**config.mk**
```make
export PLATFORM = asap7
export DESIGN_NAME = weight_bank_sched
export DESIGN_NICKNAME = d
export VERILOG_FILES = /design/src/rtl/weight_bank_sched.sv
export SDC_FILE = /design/constraint.sdc
export NUM_CORES = 1
export LEC_CHECK = 0
export BUFFER_PORTS_ARGS = -buffer_cell BUFx2_ASAP7_75t_R
export CORE_AREA = 1 1 11.5 11.7
export CORNER = WC
export CTS_BUF_LIST = BUFx8_ASAP7_75t_R BUFx16f_ASAP7_75t_R
export DETAILED_ROUTE_END_ITERATION = 16
export DIE_AREA = 0 0 12.5 12.7
export PLACE_DENSITY_LB_ADDON = 0.08
export SLEW_MARGIN = 20
export SYNTH_ARGS = -nofsm -noshare
export SYNTH_HDL_FRONTEND = slang
export SYNTH_SLANG_ARGS = --single-unit
```
**constraint.sdc**
```tcl
# times in ps, capacitances in fF
create_clock -name clk -period 480 [get_ports clk]
set_clock_uncertainty 10 [all_clocks]
set_input_delay 24 -clock clk [delete_from_list [all_inputs] [get_ports clk]]
set_output_delay 24 -clock clk [all_outputs]
set_load 2 [all_outputs]
```
**src/rtl/weight_bank_sched.sv**
```systemverilog
// Weight-bank read scheduler: one LOAD strobe, one SETTLE cycle, then rd_len reads gated by wt_ready.
// Every output is registered; wt_valid trails mem_rdena by the bank's 1-cycle read latency.
module weight_bank_sched #(
  parameter int ADDR_WIDTH = 11,
  parameter int DATA_DEPTH = 2048,
  parameter int MAX_LAYER  = 8
) (
  input  logic                  clk,
  input  logic                  rst_n,
  input  logic                  start_i,
  input  logic [3:0]            layer_id_i,
  input  logic [ADDR_WIDTH:0]   rd_len_i,
  input  logic                  abort_i,
  input  logic                  wt_ready_i,
  output logic                  mem_csen_o,
  output logic                  mem_wrenb_o,
  output logic [3:0]            mem_layer_cnt_o,
  output logic                  mem_rdena_o,
  output logic [ADDR_WIDTH-1:0] mem_addr_o,
  output logic                  wt_valid_o,
  output logic                  wt_last_o,
  output logic                  busy_o,
  output logic                  done_o,
  output logic                  err_o
);

  localparam int LW = ADDR_WIDTH + 1;
  localparam logic [3:0]    MAX_L = 4'(MAX_LAYER);
  localparam logic [LW-1:0] DEPTH = LW'(DATA_DEPTH);

  typedef enum logic [2:0] {
    S_IDLE   = 3'd0,
    S_LOAD   = 3'd1,
    S_SETTLE = 3'd2,
    S_READ   = 3'd3,
    S_DRAIN  = 3'd4
  } state_e;

  state_e                state_q, state_d;
  logic [3:0]            layer_q, layer_d;
  logic [LW-1:0]         len_q, len_d;
  logic [LW-1:0]         cnt_q, cnt_d;
  logic                  csen_q, csen_d;
  logic                  wrenb_q, wrenb_d;
  logic [3:0]            layer_cnt_q, layer_cnt_d;
  logic                  rdena_q, rdena_d;
  logic [ADDR_WIDTH-1:0] addr_q, addr_d;
  logic                  valid_q, valid_d;
  logic                  last_q, last_d;
  logic                  busy_q, busy_d;
  logic                  done_q, done_d;
  logic                  err_q, err_d;
  logic                  req_legal;

  assign req_legal = (layer_id_i != 4'd0) && (layer_id_i <= MAX_L) &&
                     (rd_len_i != '0) && (rd_len_i <= DEPTH);

  always_comb begin
    state_d     = state_q;
    layer_d     = layer_q;
    len_d       = len_q;
    cnt_d       = cnt_q;
    csen_d      = 1'b0;
    wrenb_d     = 1'b0;
    layer_cnt_d = 4'd0;
    rdena_d     = 1'b0;
    addr_d      = addr_q;
    valid_d     = 1'b0;
    last_d      = 1'b0;
    busy_d      = 1'b0;
    done_d      = 1'b0;
    err_d       = 1'b0;

    // Abort outranks everything; outputs fall back to their idle defaults.
    if (state_q != S_IDLE && abort_i) begin
      state_d = S_IDLE;
      cnt_d   = '0;
      addr_d  = '0;
    end else begin
      case (state_q)
        S_IDLE: begin
          addr_d = '0;
          if (start_i && !abort_i) begin
            if (req_legal) begin
              state_d     = S_LOAD;
              layer_d     = layer_id_i;
              len_d       = rd_len_i;
              cnt_d       = '0;
              csen_d      = 1'b1;
              wrenb_d     = 1'b1;
              layer_cnt_d = layer_id_i;
              busy_d      = 1'b1;
            end else begin
              err_d = 1'b1;
            end
          end
        end
        S_LOAD: begin
          state_d     = S_SETTLE;
          layer_cnt_d = layer_q;
          busy_d      = 1'b1;
        end
        S_SETTLE, S_READ: begin
          busy_d      = 1'b1;
          layer_cnt_d = layer_q;
          valid_d     = rdena_q;
          // cnt_q reaching len_q means the final address is on the bus this cycle.
          if (state_q == S_READ && cnt_q == len_q) begin
            state_d = S_DRAIN;
            last_d  = 1'b1;
            done_d  = 1'b1;
          end else begin
            state_d = S_READ;
            addr_d  = cnt_q[ADDR_WIDTH-1:0];
            if (wt_ready_i) begin
              csen_d  = 1'b1;
              rdena_d = 1'b1;
              cnt_d   = cnt_q + LW'(1);
            end
          end
        end
        S_DRAIN: begin
          state_d = S_IDLE;
          addr_d  = '0;
        end
        default: begin
          state_d = S_IDLE;
          addr_d  = '0;
        end
      endcase
    end
  end

  always_ff @(posedge clk or negedge rst_n) begin
    if (!rst_n) begin
      state_q     <= S_IDLE;
      layer_q     <= 4'd0;
      len_q       <= '0;
      cnt_q       <= '0;
      csen_q      <= 1'b0;
      wrenb_q     <= 1'b0;
      layer_cnt_q <= 4'd0;
      rdena_q     <= 1'b0;
      addr_q      <= '0;
      valid_q     <= 1'b0;
      last_q      <= 1'b0;
      busy_q      <= 1'b0;
      done_q      <= 1'b0;
      err_q       <= 1'b0;
    end else begin
      state_q     <= state_d;
      layer_q     <= layer_d;
      len_q       <= len_d;
      cnt_q       <= cnt_d;
      csen_q      <= csen_d;
      wrenb_q     <= wrenb_d;
      layer_cnt_q <= layer_cnt_d;
      rdena_q     <= rdena_d;
      addr_q      <= addr_d;
      valid_q     <= valid_d;
      last_q      <= last_d;
      busy_q      <= busy_d;
      done_q      <= done_d;
      err_q       <= err_d;
    end
  end

  assign mem_csen_o      = csen_q;
  assign mem_wrenb_o     = wrenb_q;
  assign mem_layer_cnt_o = layer_cnt_q;
  assign mem_rdena_o     = rdena_q;
  assign mem_addr_o      = addr_q;
  assign wt_valid_o      = valid_q;
  assign wt_last_o       = last_q;
  assign busy_o          = busy_q;
  assign done_o          = done_q;
  assign err_o           = err_q;

endmodule
```
==> results of run 1 <==
## power groups by stage
stage          combinational (mW)  sequential [mW]  clock, mW
6_report                    0.153            0.131     0.0652
5_1_grt                     0.161            0.133     0.0697
4_1_cts                     0.152            0.132     0.0666
3_5_place_dp                0.148            0.134          0
3_3_place_gp                0.148            0.134          0
2_1_floorplan               0.120            0.131          0
## layer usage
metal  vias up  routed length [um]  global-route usage (%)
M6           0                   0                       0
M5           0                  28                    2.04
M4          38                  72                    1.80
M2        1830                 383                    18.3
M7           -                   0                       0
M1        1237                   -                       -
M3         168                 470                    14.9
## flip-flops by register name (all words and copies together), names as in the netlist, 3 cells and up
register and cells:
len_q 12, cnt_q 12, mem_layer_cnt_o 4, mem_addr_o 11, state_q 3, layer_q 4
## repair_timing
item | in CTS | in global routing
setup buffers | 3 | 3
hold buffers | 18 | 0
gates resized for setup | 2 | 1
cloned | 1 | 0
pin swaps | 2 | 7
setup endpoints to repair | 21 | 18
endpoints found under the hold margin | 46 | 0
## worst max-delay path, delay by kind of cell, from the launching register on
| kind | cells | cell delay [ps] |
|---|---|---|
| simple gates | 3 | 164 |
| compound gates | 2 | 115 |
| flops | 1 | 113 |
| xor+xnor | 1 | 56 |
## layout by cell type (no fill, tap or decap), drive strengths merged
master and n:
AND3 12, OR2 3, OA22 2, OA211 4, AO31 1, OR3 7
AO221 1, AO32 6, OAI21 13, XOR2 2, AND5 3, DFFASRHQN 53
AND4 9, AO22 2, AOI21 1, OA31 2, NAND3 1, OA21 10
AND2 18, NOR2 7, XNOR2 12, OR5 15, OR4 4, TIEHI 53
INV 53, BUF 111, NAND2 14, AO21 18, OAI22 3
## worst paths after layout
kind,startpoint,end,slack [ps]
worst max-delay path,cnt_q[0]$_DFFE_PN0P_,cnt_q[5]$_DFFE_PN0P_,-7
worst min-delay path,rst_n,mem_layer_cnt_o[1]$_DFF_PN0_,2
worst max register to register,cnt_q[0]$_DFFE_PN0P_,cnt_q[5]$_DFFE_PN0P_,-7
worst min register to register,mem_addr_o[1]$_DFFE_PN0P_,mem_addr_o[1]$_DFFE_PN0P_,72
max in group asynchronous,rst_n,len_q[0]$_DFFE_PN0P_,312
min in group clk,rd_len_i[2],len_q[2]$_DFFE_PN0P_,3
## stage by stage
step / setup WS (ps) / power [mW] / TNS [ps] / instance area (um2)
finish: -7.17 / 0.349 / -23.9 / 55.0
detailed placement: -20.6 / 0.282 / -268 / 52.0
floorplan: -32.9 / 0.250 / -96.2 / 45.1
global route: -11.1 / 0.364 / -91.9 / 55.0
CTS: -2.29 / 0.351 / -4.24 / 54.8
global placement: -18.1 / 0.282 / -221 / 52.0
## cells by family after synthesis
group	Yosys count	share of synthesized area, %
AOI/OAI and AO/OA	62	16.7
xor gates and xnor gates	14	5.24
buffers and inverters	69	9.09
DFF	53	46.9
other	1	0.102
and+or+nand+nor	93	21.9
## area by class of cell
class,count,area share [%]
Clock buffer,5,1.59
Clock inverter,3,0.397
Inverter,50,4.00
Multi-Input combinational cell,170,34.4
Sequential cell,53,36.5
Tap cell,78,4.13
Tie cell,53,4.21
Timing Repair Buffer,106,14.8
==> results.toml, run 1 <==
[run_status]
run_status = "finished with violations"
failed_checks = "setup timing"

[power_and_ir_drop]
netSwitchingPower_uw = 126
power_switching_share_pct = 36.1
p_int_uw = 223
power.share.combinational_pct = 43.7
p_per_area_mw_per_mm2 = 6350
p_clk_share_pct = 18.7
power_leakage_nw = 585
power.sequential.fraction_pct = 37.6
vdd.ir_drop.worst_mv = 3.62

[route]
postRouteAntennaNets = 0
drcViolationCount = 0
drt_pre_antenna_iters = 3
viasPerCell = 6.32
dr.first_iter.drc_count = 61
wl_per_cell_um = 1.84
drt_wl_total_um = 954
vias = 3273

[placed_design]
dp_hpwl_um = 696
gp_routability_congestion = 0.572
buffer_ports.inserted = 43
dp_cells = 486

[clock_network]
clock-root-buffer = "BUFx8_ASAP7_75t_R"
total_clock_buffers_created_by_cts = 5
tritoncts = "done"
clk_transition_reported_paths_ps = 29
cts.path.max_buffers = 2
number_of_h_tree_branching_levels = 2
clock_sinks = 53
clk-insertion-delay-late_ps = 71

[yosys]
synth.largest_area_cell = "DFFASRHQNx1_ASAP7_75t_R"
netlist_top_cells_count = "DFFASRHQNx1_ASAP7_75t_R, INVx1_ASAP7_75t_R, AND2x2_ASAP7_75t_R"
post-synth-top-count-cell = "DFFASRHQNx1_ASAP7_75t_R"
postSynthCellCount = 292
async_reset_ff_share_pct = 100
syn_avg_cell_area_um2 = 0.147
synth_area_um2 = 42.8
yosysUniqueCellTypes = 39
primary_ff_master_synth = "DFFASRHQNx1_ASAP7_75t_R"
portion_of_the_post_synthesis_area_used_by_sequential_elements_pct = 46.9
yosysWarnings = 1
netlist_top_cells_area = "DFFASRHQNx1_ASAP7_75t_R, INVx1_ASAP7_75t_R, XNOR2x2_ASAP7_75t_R"
yosys.area.top_type_share_pct = 46.9
ys_seq_elements = 53

[floorplanning]
die_h_um = 12.7
start_util_pct = 39.0
die_width_um = 12.5
ioPinCount = 44
fp.dieArea_um2 = 159
std_cell_rows = 39
core_area_um2 = 110

[sta]
max-slew-margin-rel_pct = 32.7
hold_violation_total_from_the_final_report = 0
fmax_ghz = 2.05
final-setup-viol-count = 10
period_share_pct = 101
worstMarginPinSlew_ps = 215
rsz0062_at_grt = "true"
timing.final.ws_setup_ps = -7.17
worst_hold_slack_ps = 2.44
final.min_clock_period_ps = 487
drv_slew = 0

[finish]
multi_input_area_um2 = 18.9
final_cell_count_no_fill = 518
fin_nets = 460
syn2layout_area_growth_pct = 28.5
seq_area_um2 = 20.1
fillerInstances = 605
ant_diodes = 0
drive_gt1_share_pct = 41.4
finalCoreUtilization_pct = 50.1

[global_route]
groute.usage.overall_pct = 7.56
gr-total-overflow = 0
grt_first_pass_wirelength_mm = 1.52
via_count_of_the_first_global_routing_pass = 3030
grt_start_max_net_pins = 33

[setup_path]
rr_worst_depth = 6
worst-path-max-fanout = 6
cp_data_required_time_ps = 513
crit_path_end_kind = "register"
crit_path_cell_trace = "XNOR2x2 -> AND4x1 -> AND5x1 -> AND5x2 -> OA211x2 -> AO221x2"
highest_cell_delay_on_the_worst_timing_path_ps = 113
path_class = "reg -> reg"
timing.critical_path.slowest_stage_cell = "DFFASRHQNx1_ASAP7_75t_R"
critPathArrivalTime_ps = 521
start_kind = "register"

[hold_path]
timing.hold.worst.class = "in -> async"

[run]
maxCapViolCount = 0
Note: power is estimated with default switching activity, not from simulation.
==> run 2, diff against run 1 <==
--- a/config.mk
+++ b/config.mk
@@ -6,11 +6,11 @@
 export NUM_CORES = 1
 export LEC_CHECK = 0
 export BUFFER_PORTS_ARGS = -buffer_cell BUFx2_ASAP7_75t_R
-export CORE_AREA = 1 1 11.5 11.7
+export CORE_AREA = 1 1 10.7 10.9
 export CORNER = WC
 export CTS_BUF_LIST = BUFx8_ASAP7_75t_R BUFx16f_ASAP7_75t_R
 export DETAILED_ROUTE_END_ITERATION = 16
-export DIE_AREA = 0 0 12.5 12.7
+export DIE_AREA = 0 0 11.7 11.9
 export PLACE_DENSITY_LB_ADDON = 0.08
 export SLEW_MARGIN = 20
 export SYNTH_ARGS = -nofsm -noshare
==> results.toml, run 2 (synthesized netlist as in run 1, its figures left out) <==
[setup_path]
critPathArrivalTime_ps = 520
start_kind = "register"
worst-path-max-fanout = 3
crit_path_end_kind = "register"
setup.reg_to_reg.worst_slack_ps = -5
path_class = "reg -> reg"
regToRegEndpoint = "cnt_q[11]$_DFFE_PN0P_"
crit_end = "cnt_q[11]$_DFFE_PN0P_"
rr_worst_depth = 7
setup.worst_path.start = "cnt_q[1]$_DFFE_PN0P_"
r2r_start = "cnt_q[1]$_DFFE_PN0P_"
cp_data_required_time_ps = 514

[clock_network]
clock_sinks = 53
clk-insertion-delay-late_ps = 70
number_of_h_tree_branching_levels = 2
clock-root-buffer = "BUFx8_ASAP7_75t_R"
cts.path.max_buffers = 2
tritoncts = "done"
clk_transition_reported_paths_ps = 28
total_clock_buffers_created_by_cts = 5

[floorplanning]
fp.dieArea_um2 = 139
die_width_um = 11.7
core_area_um2 = 94.0
std_cell_rows = 36
ioPinCount = 44
die_h_um = 11.9
start_util_pct = 45.6

[route]
drcViolationCount = 0
dr.first_iter.drc_count = 75
drt_wl_total_um = 907
drt_pre_antenna_iters = 4
wl_per_cell_um = 1.78
routed-wl-m3_um = 462
detail_route.wirelength.m2_um = 336
viasPerCell = 6.30
vias = 3212
wl_m4_um = 78
postRouteAntennaNets = 0

[sta]
final.min_clock_period_ps = 485
hold_violation_total_from_the_final_report = 9
timing.final.ws_setup_ps = -5.13
fmax_ghz = 2.06
worstMarginPinSlew_ps = 183
final-setup-viol-count = 12
worst_hold_slack_ps = -4.89
rsz0062_at_grt = "true"
max-slew-margin-rel_pct = 42.8
setup_total_negative_slack_ps = -31.0
period_share_pct = 101
drv_slew = 0

[finish]
drive_gt1_share_pct = 41.6
layout.cells.most_common_list = "BUFx2_ASAP7_75t_R, DFFASRHQNx1_ASAP7_75t_R, TIEHIx1_ASAP7_75t_R"
ant_diodes = 0
fin_nets = 459
layout.cells.most_common = "BUFx2_ASAP7_75t_R"
syn2layout_area_growth_pct = 28.2
final_cell_count_no_fill = 510

[placed_design]
buffer_ports.inserted = 43
dp_hpwl_um = 687
dp_cells = 478
gp_routability_congestion = 0.591
dp_slack_ps = -22.8

[run]
maxCapViolCount = 0

[global_route]
via_count_of_the_first_global_routing_pass = 3013
gr-total-overflow = 0
grt_first_pass_wirelength_mm = 1.45
grt_start_max_net_pins = 29
groute.usage.overall_pct = 8.22

[hold_path]
timing.hold.worst.class = "in -> async"

[power_and_ir_drop]
vdd.ir_drop.worst_mv = 2.52
power_leakage_nw = 591
p_per_area_mw_per_mm2 = 6420

[run_status]
failed_checks = "hold timing, setup timing"
run_status = "finished with violations"
-- run 2: cell types whose count changed in the layout (fill, tap and decap cells not counted), sizes merged --
| cell | before | now |
|---|---|---|
| INV | 53 | 51 |
-- run 2: area by class of cell --
type,instances,area (um2)
repair buffers,105,8.09
clock buffers,6,1.05
clock inverters,1,0.0875
tie cells,53,2.32
multi-input cells,170,18.9
flip-flops and latches,53,20.1
inverters,50,2.22
fillers,541,39.1
well taps,72,2.10
-- run 2: per-stage QoR --
| stage | util [%] | total power [mW] | instance area [um2] |
|---|---|---|---|
| floorplan | - | 0.250 | 45.1 |
| global placement | 55.0 | 0.280 | 51.7 |
| detailed placement | 55.0 | 0.282 | 51.7 |
| CTS | 58.3 | 0.352 | 54.7 |
| global route | 58.4 | 0.365 | 54.9 |
| finish | 58.4 | 0.352 | 54.9 |
-- run 2: how the worst min path moves through the flow --
stage,start,endpoint,slack [ps]
2_1_floorplan,rst_n,busy_o$_DFF_PN0_,-14
3_3_place_gp,rd_len_i[7],len_q[7]$_DFFE_PN0P_,53
3_5_place_dp,rd_len_i[7],len_q[7]$_DFFE_PN0P_,52
4_1_cts,rst_n,cnt_q[5]$_DFFE_PN0P_,1
5_1_grt,rd_len_i[9],len_q[9]$_DFFE_PN0P_,0.4
6_report,rst_n,mem_addr_o[2]$_DFFE_PN0P_,-5
-- run 2: where the power goes --
group          switching [mW]  total (mW)  internal [mW]  leakage, nW
Clock                  0.0324      0.0666         0.0342         21.2
Combinational          0.0733       0.154         0.0803          459
Sequential             0.0173       0.132          0.114          110
Total                   0.123       0.352          0.229          591
-- run 2: what timing repair did --
item,in CTS,in global routing
pin swaps,8,7
setup buffers,6,1
hold buffers,16,0
cloned,2,0
setup endpoints to repair,22,21
hold endpoints to repair,41,0
resized for setup,3,4
-- run 2: worst max-delay path, cell delays in order, from the launching register on --
cell,delay (ps)
DFFASRHQNx1_ASAP7_75t_R,105
BUFx3_ASAP7_75t_R,40
OR5x2_ASAP7_75t_R,75
OR4x2_ASAP7_75t_R,74
OR3x2_ASAP7_75t_R,65
NOR2x2_ASAP7_75t_R,22
AO31x2_ASAP7_75t_R,31
OA31x2_ASAP7_75t_R,39
-- run 2: per-layer routing --
metal	track usage, %	up-vias	share of wire, %
M2	18.4	1776	37
M4	2.26	31	8.6
M7	0	-	0
M1	-	1234	-
M3	17.4	171	51
M5	1.95	0	3.3
M6	0	0	0
